<file path="config.mk">
export PLATFORM = asap7
export DESIGN_NAME = alarm_ctrl_multi
export DESIGN_NICKNAME = d
export VERILOG_FILES = /design/src/rtl/alarm_ctrl_multi.sv
export SDC_FILE = /design/constraint.sdc
export NUM_CORES = 1
export LEC_CHECK = 0
export BUFFER_PORTS_ARGS = -buffer_cell BUFx4_ASAP7_75t_R
export CAP_MARGIN = 10
export CORE_UTILIZATION = 55
export CORNER = TC
export DETAILED_ROUTE_END_ITERATION = 12
export HOLD_SLACK_MARGIN = 2.0
export PLACE_DENSITY = 0.8
export SLEW_MARGIN = 30
export SYNTH_ARGS = -nofsm -noshare
export SYNTH_HDL_FRONTEND = slang
export SYNTH_SLANG_ARGS = --single-unit
</file>
<file path="constraint.sdc">
# times in ps, capacitances in fF
create_clock -name clk -period 330 [get_ports clk]
set_input_delay 33 -clock clk [delete_from_list [all_inputs] [get_ports clk]]
set_output_delay 33 -clock clk [all_outputs]
set_load 2 [all_outputs]
</file>
<file path="src/rtl/alarm_ctrl_multi.sv">
// Multi-channel alarm controller: per-channel IDLE/RINGING/SNOOZED FSMs with modulo-day snooze,
// a per-episode snooze limit, ring auto-timeout and a registered display mux.
module alarm_ctrl_multi #(
  parameter int unsigned NUM_ALARMS      = 4,
  parameter int unsigned TIME_W          = 11,
  parameter int unsigned MINUTES_PER_DAY = 1440,
  parameter int unsigned SNOOZE_MIN      = 5,
  parameter int unsigned MAX_SNOOZE      = 3,
  parameter int unsigned RING_LIMIT      = 10,
  parameter int unsigned SEL_W           = (NUM_ALARMS > 1) ? $clog2(NUM_ALARMS) : 1
) (
  input  logic                         clk,
  input  logic                         rst_n,
  input  logic                         one_minute,
  input  logic                         snooze,
  input  logic                         stop_alarm,
  input  logic [NUM_ALARMS-1:0]        alarm_en,
  input  logic [NUM_ALARMS*TIME_W-1:0] alarm_time,
  input  logic [TIME_W-1:0]            current_time,
  input  logic                         show_alarm,
  input  logic [SEL_W-1:0]             show_sel,
  output logic [TIME_W-1:0]            display,
  output logic                         sound_alarm,
  output logic [NUM_ALARMS-1:0]        ringing,
  output logic [NUM_ALARMS-1:0]        snoozed
);

  localparam int unsigned SNZ_W  = (MAX_SNOOZE > 0) ? $clog2(MAX_SNOOZE + 1) : 1;
  localparam int unsigned RING_W = (RING_LIMIT > 0) ? $clog2(RING_LIMIT + 1) : 1;

  localparam logic [TIME_W:0]  Mpd     = (TIME_W + 1)'(MINUTES_PER_DAY);
  localparam logic [TIME_W:0]  SnzMin  = (TIME_W + 1)'(SNOOZE_MIN);
  localparam logic [SNZ_W-1:0]  MaxSnz  = SNZ_W'(MAX_SNOOZE);
  localparam logic [RING_W-1:0] RingLim = RING_W'(RING_LIMIT);

  typedef enum logic [1:0] {StIdle, StRinging, StSnoozed} state_e;

  state_e              state_q    [NUM_ALARMS];
  state_e              state_d    [NUM_ALARMS];
  logic [TIME_W-1:0]   snz_time_q [NUM_ALARMS];
  logic [TIME_W-1:0]   snz_time_d [NUM_ALARMS];
  logic [SNZ_W-1:0]    snz_cnt_q  [NUM_ALARMS];
  logic [SNZ_W-1:0]    snz_cnt_d  [NUM_ALARMS];
  logic [RING_W-1:0]   ring_cnt_q [NUM_ALARMS];
  logic [RING_W-1:0]   ring_cnt_d [NUM_ALARMS];

  logic [NUM_ALARMS-1:0] ring_q, ring_d, snzd_q, snzd_d;
  logic [TIME_W-1:0]     disp_q, disp_d;
  logic                  sound_q;

  logic              time_ok;
  logic [TIME_W:0]   snz_sum;
  logic [TIME_W-1:0] snz_target;

  // Out-of-range times never match and never yield a snooze target.
  assign time_ok    = {1'b0, current_time} < Mpd;
  assign snz_sum    = {1'b0, current_time} + SnzMin;
  assign snz_target = TIME_W'((snz_sum >= Mpd) ? (snz_sum - Mpd) : snz_sum);

  always_comb begin
    logic [RING_W-1:0] ring_inc;
    ring_inc = '0;
    for (int i = 0; i < NUM_ALARMS; i++) begin
      state_d[i]    = state_q[i];
      snz_time_d[i] = snz_time_q[i];
      snz_cnt_d[i]  = snz_cnt_q[i];
      ring_cnt_d[i] = ring_cnt_q[i];
      ring_inc      = ring_cnt_q[i] + RING_W'(1);

      if (!alarm_en[i] || stop_alarm) begin
        state_d[i]    = StIdle;
        snz_cnt_d[i]  = '0;
        ring_cnt_d[i] = '0;
      end else begin
        unique case (state_q[i])
          StIdle: begin
            if (one_minute && time_ok && current_time == alarm_time[i*TIME_W +: TIME_W]) begin
              state_d[i]    = StRinging;
              snz_cnt_d[i]  = '0;
              ring_cnt_d[i] = '0;
            end
          end
          StRinging: begin
            if (snooze) begin
              if (snz_cnt_q[i] >= MaxSnz) begin
                state_d[i]    = StIdle;
                snz_cnt_d[i]  = '0;
                ring_cnt_d[i] = '0;
              end else if (time_ok) begin
                state_d[i]    = StSnoozed;
                snz_time_d[i] = snz_target;
                snz_cnt_d[i]  = snz_cnt_q[i] + SNZ_W'(1);
              end
            end else if (one_minute && RING_LIMIT != 0) begin
              ring_cnt_d[i] = ring_inc;
              if (ring_inc == RingLim) begin
                state_d[i]    = StIdle;
                snz_cnt_d[i]  = '0;
                ring_cnt_d[i] = '0;
              end
            end
          end
          StSnoozed: begin
            if (one_minute && time_ok && current_time == snz_time_q[i]) begin
              state_d[i]    = StRinging;
              ring_cnt_d[i] = '0;
            end
          end
          default: state_d[i] = StIdle;
        endcase
      end

      ring_d[i] = (state_d[i] == StRinging);
      snzd_d[i] = (state_d[i] == StSnoozed);
    end
  end

  // Unmatched selects (show_sel >= NUM_ALARMS) fall through to current_time.
  always_comb begin
    disp_d = current_time;
    if (show_alarm) begin
      for (int i = 0; i < NUM_ALARMS; i++) begin
        if (show_sel == SEL_W'(i)) begin
          disp_d = (state_q[i] == StSnoozed) ? snz_time_q[i] : alarm_time[i*TIME_W +: TIME_W];
        end
      end
    end
  end

  always_ff @(posedge clk or negedge rst_n) begin
    if (!rst_n) begin
      for (int i = 0; i < NUM_ALARMS; i++) begin
        state_q[i]    <= StIdle;
        snz_time_q[i] <= '0;
        snz_cnt_q[i]  <= '0;
        ring_cnt_q[i] <= '0;
      end
      ring_q  <= '0;
      snzd_q  <= '0;
      disp_q  <= '0;
      sound_q <= 1'b0;
    end else begin
      for (int i = 0; i < NUM_ALARMS; i++) begin
        state_q[i]    <= state_d[i];
        snz_time_q[i] <= snz_time_d[i];
        snz_cnt_q[i]  <= snz_cnt_d[i];
        ring_cnt_q[i] <= ring_cnt_d[i];
      end
      ring_q  <= ring_d;
      snzd_q  <= snzd_d;
      disp_q  <= disp_d;
      sound_q <= |ring_d;
    end
  end

  assign ringing     = ring_q;
  assign snoozed     = snzd_q;
  assign display     = disp_q;
  assign sound_alarm = sound_q;

endmodule

</file>
==> out/results.tsv, run 1 <==
stage	metric	value	unit
status	status	complete, no violations	
synth	ys_top_cells_by_area	DFFASRHQNx1 (31%), XOR2x2 (9.0%), XNOR2x2 (7.9%)	
synth	yosys_warnings	1	
sta	slew_violations	0	
synth	yosysMostFrequentCell	DFFASRHQNx1	
critical_path	path_class	flop to flop	
placed_design	dpl.hpwl	2.19	mm
route	wl_per_cell	2.42	um
synth	synth_ff_type	DFFASRHQNx1	
synth	syn_area_per_cell	0.133	sq um
clocking	h-tree-depth	3	
critical_path	critPathMaxStageDelay	71	ps
placed_design	place.gp.congestion	0.637	
synth	synthesis.area	109	sq um
placed_design	io_buffers	86	
sta	setup-tns-final	0	ps
sta	worstMarginPinSlew	104	ps
sta	worst_slack	16.0	ps
sta	holdWs	6.36	ps
sta	fin_crit_sh	95.1	%
placed_design	place_area	126	sq um
critical_path	crit_family	simple AND/OR/NAND/NOR gates	
clocking	cts.sinks	88	
floorplanning	io_pins	87	
clocking	cts-root-buf	BUFx4	
hold_path	hold_class	input port to flop	
final_layout	fin_nets	1088	
sta	slew_headroom	67.6	%
floorplanning	die_h	16.1	um
sta	finalSetupViolCount	0	
synth	synth-seq-cells	88	
clocking	cts_resized	0	
critical_path	worst_ep_required_time	381	ps
synth	yosysTopAreaCell	DFFASRHQNx1	
floorplanning	die_w	16.1	um
critical_path	worst_setup_path_start_kind	flop	
synth	ys_types	39	
global_route	grt_pass1_wl	4.11	mm
synth	synth_common_cells	DFFASRHQNx1 (88), AO21x1 (83), INVx1 (68), XOR2x2 (61), XNOR2x2 (54)	
critical_path	cp.arrival	365	ps
critical_path	crit_buf_inv	0	
clocking	clockBufferDepth	2	
critical_path	endpoint_kind	flop	
sta	period_needed	314	ps
clocking	cts_tree	done	
power	p_leak	106	nW
critical_path	crit_path_max_fanout	5	
critical_path	crit_path_cell_trace	XNOR2x2 -> OR4x1 -> OR5x1 -> AO221x1 -> NOR2x1 -> AO22x1	
clocking	cts_made_buffers	9	
clocking	clk_latency	67	ps
final_layout	drive_above_1_share	38.0	%
global_route	grt_usage	12.6	%
synth	yosysSeqAreaShare	30.6	%
route	drc	0	
global_route	grt_max_degree	89	
power	vdd_drop_max	0.00236	V
sta	max_freq	3180	MHz
route	viasPerCell	7.77	
global_route	grt_overflow	0	
route	vias	8770	
power	p_per_area	4730	mW/mm^2
synth	async_flop_share	100	%
floorplanning	initial_utilization	56.4	%
hold_path	hold_start	alarm_en[0]	
critical_path	startpoint	snz_time_q[43]$_DFFE_PN0P_	
sta	hold_violations	0	
sta	clock_skew	4.99	ps
flow_run	cap_violations	0	
floorplanning	coreArea	193	sq um
floorplanning	die_area	259	sq um
route	wl	2.74	mm
final_layout	num_antenna_cells	0	
sta	rsz0062_at_grt	false	
route	dr.pass1.iters	4	
synth	synth_cells	819	
final_layout	final_cell_area	129	sq um
global_route	grt_pass1_vias	7737	
synth	synth_top_area_share	30.6	%
critical_path	r2r-start	snz_time_q[43]$_DFFE_PN0P_	
floorplanning	num_rows	51	
route	drt-initial-drc-count	276	
placed_design	pre_cts_slack	5.93	ps
critical_path	worst_path_max_delay_cell	DFFASRHQNx1	
route	ant_nets	0	
final_layout	area_delta_synth_final	18.0	%
clocking	clkSlewWorstSetupHoldPaths	27	ps
repair_timing:
item | in CTS | in global routing
setup buffers | 0 | 0
hold buffers | 1 | 3
endpoints found under the hold margin | 1 | 34
metal layers:
layer | vias to the layer above | wire [um] | GRT usage (%)
M4 | 93 | 325 | 1.64
M2 | 4804 | 907 | 29.2
M3 | 687 | 1400 | 26.2
M5 | 0 | 107 | 3.88
M1 | 3186 | - | -
M6 | 0 | 0 | 0
M7 | - | 0 | 0
worst reg2reg max path: stages, from the launching register on:
cell and delay [ps]:
DFFASRHQNx1 71, XNOR2x2 42, OR4x1 35, OR5x1 55
AO221x1 48, NOR2x1 22, AO22x1 26
power by group:
group,switching (mW),internal [mW],total [mW]
logic,0.0972,0.104,0.201
registers,0.00125,0.224,0.225
clock network,0.106,0.0763,0.182
total,0.204,0.404,0.609
path summary, 6_finish.rpt:
| kind | to | slack, ps | depth (start not counted) |
|---|---|---|---|
| worst max register to register | ring_cnt_q[13]$_DFFE_PN0P_ | 16 | 6 |
| worst min register to register | snz_cnt_q[1]$_DFFE_PN0P_ | 59 | 1 |
| worst max-delay path | ring_cnt_q[13]$_DFFE_PN0P_ | 16 | 6 |
| worst min-delay path | state_q[7]$_DFF_PN0_ | 6 | 4 |
| max in group asynchronous | snz_time_q[30]$_DFFE_PN0P_ | 279 | 4 |
| min in group asynchronous | ring_cnt_q[4]$_DFFE_PN0P_ | 18 | 4 |
per-stage QoR:
| stage | power [mW] | std cells | utilization (%) |
|---|---|---|---|
| finish | 0.609 | 1128 | 66.6 |
| global route | 0.625 | 1128 | 66.6 |
| CTS | 0.603 | 1123 | 66.1 |
| detailed placement | 0.427 | 1106 | 65.2 |
| global placement | 0.427 | 1106 | 65.2 |
| floorplan | 0.368 | 906 | - |
kinds of logic after synthesis:
kind of cell	count (synthesis)	synth area share, %
buffers and inverters	119	6.56
AOI/OAI and AO/OA	219	22.3
xor gates and xnor gates	115	16.9
DFF	88	30.6
and+or+nand+nor	277	23.6
other	1	0.0401
flip-flops by register name (all words and copies together), names as in the netlist:
signal,cells
display,11
ring_cnt_q,16
ringing,1
snoozed,3
snz_cnt_q,8
snz_time_q,44
sound_alarm,1
state_q,4
cells in the final DEF, fill, tap and decap left out, types with 49 or more instances in the layout:
cell,synthesis,layout
BUFx3,7,59
DFFASRHQNx1,88,88
INVx1,68,68
BUFx4,0,95
NAND2x1,53,53
XOR2x2,61,61
XNOR2x2,54,54
TIEHIx1,1,88
AO21x1,83,83
AND2x2,49,49
area by class of cell:
cell class              instances  area, sq um
multi-input cells             611         68.5
fillers                      1040         64.6
flip-flops and latches         88         33.4
repair buffers                154         15.4
tie cells                      88         3.85
inverters                      69         3.03
well taps                     102         2.97
clock buffers                  14         1.41
clock inverters                 2        0.160
Note: power is estimated with default switching activity, not from simulation.
==> inputs of run 2 (changes only) <==
--- a/config.mk
+++ b/config.mk
@@ -7,11 +7,13 @@
 export LEC_CHECK = 0
 export BUFFER_PORTS_ARGS = -buffer_cell BUFx4_ASAP7_75t_R
 export CAP_MARGIN = 10
-export CORE_UTILIZATION = 55
+export CELL_PAD_IN_SITES_DETAIL_PLACEMENT = 0
+export CELL_PAD_IN_SITES_GLOBAL_PLACEMENT = 1
+export CORE_UTILIZATION = 44
 export CORNER = TC
 export DETAILED_ROUTE_END_ITERATION = 12
 export HOLD_SLACK_MARGIN = 2.0
-export PLACE_DENSITY = 0.8
+export PLACE_DENSITY_LB_ADDON = 0.1
 export SLEW_MARGIN = 30
 export SYNTH_ARGS = -nofsm -noshare
 export SYNTH_HDL_FRONTEND = slang
==> run 2 against run 1 <==
- combinational power up 2%
- clock-buffer cell count did not move
- clock power is essentially flat
- cell area rose by 1.0%
- die area increased by 22%
- flip-flop and latch count unchanged
- sequential power is essentially flat
- first-iteration DRC count fell by 24%
- worst hold slack better by 1.7 ps
- routed wire length up 13%
- core utilization down 14 points
==> out/results.tsv, run 2 (synthesis results as in run 1) <==
stage	metric	value	unit	change
status	status	complete, no violations		
final_layout	area_delta_synth_final	19.2	%	
route	wl	3.09	mm	+13%
sta	worstMarginPinSlew	114	ps	+10.2 ps
clocking	cts_made_buffers	9		unchanged
clocking	h-tree-depth	3		unchanged
route	wl_per_cell	2.69	um	+11%
final_layout	num_antenna_cells	0		unchanged
clocking	clkSlewWorstSetupHoldPaths	27	ps	about the same
critical_path	critPathMaxStageDelay	65	ps	-6 ps
clocking	cts_tree	done		
global_route	grt_usage	11.6	%	-1.0 points
critical_path	cp.arrival	368	ps	+3 ps
critical_path	worst_path_max_delay_cell	DFFASRHQNx1		
power	p_per_area	4710	mW/mm^2	-0.39%
global_route	grt_pass1_wl	4.53	mm	+10%
route	dr.pass1.iters	4		unchanged
floorplanning	die_area	315	sq um	+22%
clocking	clk_latency	67	ps	about the same
critical_path	crit_path_max_fanout	5		unchanged
power	total_power	0.613	mW	+0.65%
hold_path	hold_depth	4		unchanged
sta	clock_skew	4.87	ps	-0.117 ps
critical_path	path_class	flop to flop		
placed_design	place.gp.congestion	0.638		+0.14%
sta	slew_violations	0		unchanged
final_layout	largest_reg_flops	44		unchanged
sta	period_needed	318	ps	+4.13 ps
global_route	grt_pass1_vias	7887		+1.9%
critical_path	endpoint_kind	flop		
clocking	post-cts-setup-buffers	0		unchanged
clocking	clockBufferDepth	2		unchanged
sta	hold_violations	0		unchanged
flow_run	cap_violations	0		unchanged
final_layout	final_cell_mix	BUFx4 (95), DFFASRHQNx1 (88), TIEHIx1 (88)		
route	drt-initial-drc-count	210		-24%
clocking	cts.sinks	88		unchanged
critical_path	cp.depth	6		unchanged
critical_path	r2r.worst_path.cells	6		unchanged
critical_path	worst_setup_path_start_kind	flop		
placed_design	pre_cts_slack	4.13	ps	-1.80 ps
power	vdd_drop_max	0.00173	V	-27%
floorplanning	io_pins	87		unchanged
power	p_leak	107	nW	+1.7%
clocking	cts_hold_buffers	2		+1
critical_path	crit_family	simple AND/OR/NAND/NOR gates		
floorplanning	coreArea	246	sq um	+27%
floorplanning	num_rows	58		+14%
sta	finalSetupViolCount	0		unchanged
final_layout	fillers	1341		+29%
sta	slew_headroom	64.4	%	-3.2 points
final_layout	drive_above_1_share	38.6	%	+0.54 points
sta	rsz0062_at_grt	false		
final_layout	final_common_cell	BUFx4		
floorplanning	die_w	17.7	um	+10%
route	viasPerCell	7.73		-0.59%
global_route	grt_overflow	0		unchanged
sta	worst_slack	11.9	ps	-4.13 ps
route	drc	0		unchanged
sta	fin_crit_sh	96.4	%	+1.3 points
floorplanning	initial_utilization	44.3	%	-12 points
placed_design	io_buffers	86		unchanged
final_layout	fin_nets	1097		+0.83%
sta	max_freq	3140	MHz	-1.3%
floorplanning	die_h	17.7	um	+10%
hold_path	hold_class	input port to flop		
global_route	grt_max_degree	63		-29%
critical_path	worst_ep_required_time	379	ps	about the same
clocking	cts_resized	0		unchanged
route	ant_nets	0		unchanged
final_layout	top_register	snz_time_q		
placed_design	dpl.hpwl	2.52	mm	+15%
critical_path	crit_path_cell_trace	XNOR2x2 -> OR4x1 -> OR5x1 -> AO221x1 -> NOR2x1 -> AO22x1		
sta	setup-tns-final	0	ps	unchanged
clocking	cts-root-buf	BUFx4		
route	vias	8896		+1.4%
critical_path	crit_buf_inv	0		unchanged
-- run 2: cell types whose count changed in the layout (fill, tap and decap cells not counted), sizes merged --
cell  delta
BUF      +9
-- run 2: cell type report --
class / instances / area, sq um / share of cell area, %
clock inverter: 2 / 0.175 / 0.135
multi-input combinational: 611 / 68.5 / 52.7
sequential: 88 / 33.4 / 25.6
tie: 88 / 3.85 / 2.96
inverter: 69 / 3.03 / 2.33
tap: 116 / 3.38 / 2.60
clock buffer: 14 / 1.39 / 1.06
timing repair buffer: 163 / 16.4 / 12.6
-- run 2: final timing paths --
check	from	end	slack, ps
max	snz_time_q[33]$_DFFE_PN0P_	ring_cnt_q[13]$_DFFE_PN0P_	12
min	alarm_en[0]	state_q[7]$_DFF_PN0_	8
max reg2reg	snz_time_q[33]$_DFFE_PN0P_	ring_cnt_q[13]$_DFFE_PN0P_	12
min reg2reg	snz_cnt_q[3]$_DFFE_PN0P_	snz_cnt_q[3]$_DFFE_PN0P_	59
max in group asynchronous	rst_n	state_q[7]$_DFF_PN0_	187
min in group asynchronous	rst_n	ring_cnt_q[8]$_DFFE_PN0P_	23
-- run 2: worst register-to-register path: cells and delay by family (launching register included) --
kind,cells,stage delay [ps]
simple gates,3,121
compound gates,2,77
flops,1,65
xor+xnor,1,39
-- run 2: power breakdown --
part,total [mW],internal [mW],switching (mW)
logic,0.205,0.105,0.100
registers,0.225,0.224,0.00134
clock network,0.182,0.0740,0.108
total,0.613,0.403,0.210
-- run 2: through the flow --
| stage | instance area, sq um | instances | util [%] | hold slack [ps] |
|---|---|---|---|---|
| floorplan | 113 | 906 | - | 11.8 |
| global placement | 128 | 1128 | 51.8 | 59.4 |
| detailed placement | 128 | 1128 | 51.8 | 59.5 |
| CTS | 129 | 1146 | 52.5 | 3.67 |
| global route | 130 | 1151 | 52.9 | 4.74 |
| finish | 130 | 1151 | 52.9 | 8.07 |
-- run 2: routing by layer --
layer	routed length, um	GRT usage [%]	vias to the layer above
M7	0	0	-
M6	0	0	0
M5	79	2.26	0
M4	255	2.29	78
M3	1560	24.4	605
M2	1190	27.2	5009
M1	-	-	3204
==> inputs of run 3 (changes only) <==
--- a/config.mk
+++ b/config.mk
@@ -9,7 +9,7 @@
 export CAP_MARGIN = 10
 export CELL_PAD_IN_SITES_DETAIL_PLACEMENT = 0
 export CELL_PAD_IN_SITES_GLOBAL_PLACEMENT = 1
-export CORE_UTILIZATION = 44
+export CORE_UTILIZATION = 39
 export CORNER = TC
 export DETAILED_ROUTE_END_ITERATION = 12
 export HOLD_SLACK_MARGIN = 2.0
@@ -18,3 +18,4 @@
 export SYNTH_ARGS = -nofsm -noshare
 export SYNTH_HDL_FRONTEND = slang
 export SYNTH_SLANG_ARGS = --single-unit
+export TNS_END_PERCENT = 30
==> run 3 against run 2 <==
- power grew 5.3%
- cell area grew 0.56%
- flip-flop and latch count is the same
- sequential power is essentially flat
- sequential share of layout area shrank 0.14 points
- die area grew 11%
- clock skew grew 0.96 ps
- register-to-register slack is essentially flat
- critical endpoint unchanged
==> out/results.tsv, run 3 (synthesis results as in run 1) <==
stage	metric	value	unit	change
sta	slew_violations	0		unchanged
flow_run	cap_violations	0		unchanged
power	p_leak	108	nW	+0.72%
route	drc	0		unchanged
global_route	grt_usage	10.9	%	-0.71 points
placed_design	dpl.hpwl	2.55	mm	+1.4%
sta	period_needed	318	ps	-0.341 ps
critical_path	crit_path_max_fanout	5		unchanged
route	wl	3.16	mm	+2.3%
placed_design	place.gp.congestion	0.617		-3.3%
global_route	grt_max_degree	34		-46%
sta	hold_violations	0		unchanged
hold_path	hold_class	input port to async pin		
clocking	clkSlewWorstSetupHoldPaths	31	ps	+4 ps
floorplanning	initial_utilization	39.7	%	-4.6 points
placed_design	io_buffers	86		unchanged
route	route.m3.wl	1.53	mm	-2.1%
route	drt-initial-drc-count	266		+27%
critical_path	worst_setup_path_start_kind	flop		
placed_design	place_area	129	sq um	+0.80%
clocking	cts-root-buf	BUFx4		
final_layout	largest_reg_flops	44		unchanged
floorplanning	coreArea	275	sq um	+12%
critical_path	critPathMaxStageDelay	68	ps	+2 ps
final_layout	final_cell_mix	BUFx4 (95), DFFASRHQNx1 (88), TIEHIx1 (88)		
final_layout	area_delta_synth_final	19.9	%	
global_route	grt_pass1_wl	4.55	mm	+0.40%
route	viasPerCell	7.57		-2.1%
clocking	cts_hold_buffers	4		+2
critical_path	worst_ep_required_time	383	ps	+3 ps
clocking	clk_latency	69	ps	+2 ps
floorplanning	num_rows	61		+5.2%
sta	setup-tns-final	0	ps	unchanged
critical_path	crit_path_cell_trace	XNOR2x2 -> OR4x1 -> OR5x1 -> AO221x1 -> NOR2x1 -> AO22x1		
route	dr.pass1.iters	4		unchanged
power	p_per_area	4930	mW/mm^2	+4.8%
final_layout	drive_above_1_share	38.8	%	+0.30 points
sta	fin_crit_sh	96.3	%	-0.10 points
route	m4_length	213	um	-16%
final_layout	final_common_cell	BUFx4		
critical_path	crit_family	simple AND/OR/NAND/NOR gates		
critical_path	cp.arrival	370	ps	+3 ps
critical_path	path_class	flop to flop		
final_layout	top_register	snz_time_q		
global_route	grt_pass1_vias	7567		-4.1%
power	total_power	0.645	mW	+5.3%
sta	worstMarginPinSlew	134	ps	+20.2 ps
sta	holdWs	8.41	ps	+0.334 ps
clocking	cts_resized	0		unchanged
floorplanning	io_pins	87		unchanged
sta	slew_headroom	58.1	%	-6.3 points
status	status	complete, no violations		
sta	max_freq	3150	MHz	+0.11%
floorplanning	die_w	18.7	um	+5.5%
clocking	h-tree-depth	3		unchanged
clocking	cts_tree	done		
final_layout	num_antenna_cells	0		unchanged
final_layout	final_cell_area	131	sq um	+0.56%
critical_path	worst_path_max_delay_cell	DFFASRHQNx1		
power	vdd_drop_max	0.00205	V	+19%
critical_path	crit_buf_inv	0		unchanged
sta	finalSetupViolCount	0		unchanged
route	ant_nets	0		unchanged
critical_path	endpoint_kind	flop		
sta	clock_skew	5.83	ps	+0.961 ps
final_layout	final_util	47.6	%	-5.3 points
floorplanning	die_h	18.7	um	+5.5%
clocking	post-cts-setup-buffers	0		unchanged
route	routed.top_layer	M7		
floorplanning	die_area	351	sq um	+11%
clocking	cts.sinks	88		unchanged
route	wl_m2	1.32	mm	+10%
sta	rsz0062_at_grt	false		
clocking	cts_made_buffers	9		unchanged
global_route	grt_overflow	0		unchanged
final_layout	fin_nets	1102		+0.46%
route	vias	8792		-1.2%
route	wl_per_cell	2.72	um	+1.4%
clocking	clockBufferDepth	2		unchanged
==> run 3: cell types whose count changed in the layout (fill, tap and decap cells not counted), sizes merged <==
cell,delta
INV,+2
BUF,+3
==> run 3: worst paths after layout <==
kind,startpoint,end,slack [ps],cells after the start
min reg2reg,snz_cnt_q[5]$_DFFE_PN0P_,snz_cnt_q[5]$_DFFE_PN0P_,58,1
max reg2reg,snz_time_q[40]$_DFFE_PN0P_,ring_cnt_q[13]$_DFFE_PN0P_,12,6
max in group asynchronous,rst_n,display[9]$_DFF_PN0_,241,4
max,snz_time_q[40]$_DFFE_PN0P_,ring_cnt_q[13]$_DFFE_PN0P_,12,6
min in group clk,stop_alarm,state_q[7]$_DFF_PN0_,9,4
min,rst_n,snz_time_q[37]$_DFFE_PN0P_,8,3
==> run 3: layout make-up <==
cell class / instances / area, sq um
clock buffers: 12 / 1.50
clock inverters: 4 / 0.408
multi-input cells: 611 / 68.5
well taps: 122 / 3.56
repair buffers: 168 / 16.6
fillers: 1491 / 144
tie cells: 88 / 3.85
flip-flops and latches: 88 / 33.4
inverters: 69 / 3.03
==> run 3: per-layer routing <==
layer / track usage [%] / vias to the layer above
M1: - / 3214
M2: 27.0 / 4965
M3: 21.9 / 523
M4: 1.57 / 86
M5: 2.40 / 2
M6: 0 / 2
M7: 0.179 / -
==> run 3: power by group <==
group | switching (mW) | internal [mW] | leakage, nW
combinational | 0.101 | 0.105 | 90.6
clock | 0.122 | 0.0922 | 2.44
sequential | 0.00118 | 0.224 | 15.2
total | 0.224 | 0.421 | 108
==> run 3: per-stage QoR <==
stage / cells / setup slack (ps)
final: 1162 / 12.2
after global routing: 1162 / 3.76
after CTS: 1161 / 15.4
after detailed placement: 1141 / 3.83
after global placement: 1141 / 5.30
after floorplan: 906 / 2.45
==> run 3: worst reg2reg max path: stages, from the launching register on <==
cell,delay (ps)
DFFASRHQNx1,68
XNOR2x2,42
OR4x1,39
OR5x1,56
AO221x1,49
NOR2x1,22
AO22x1,27
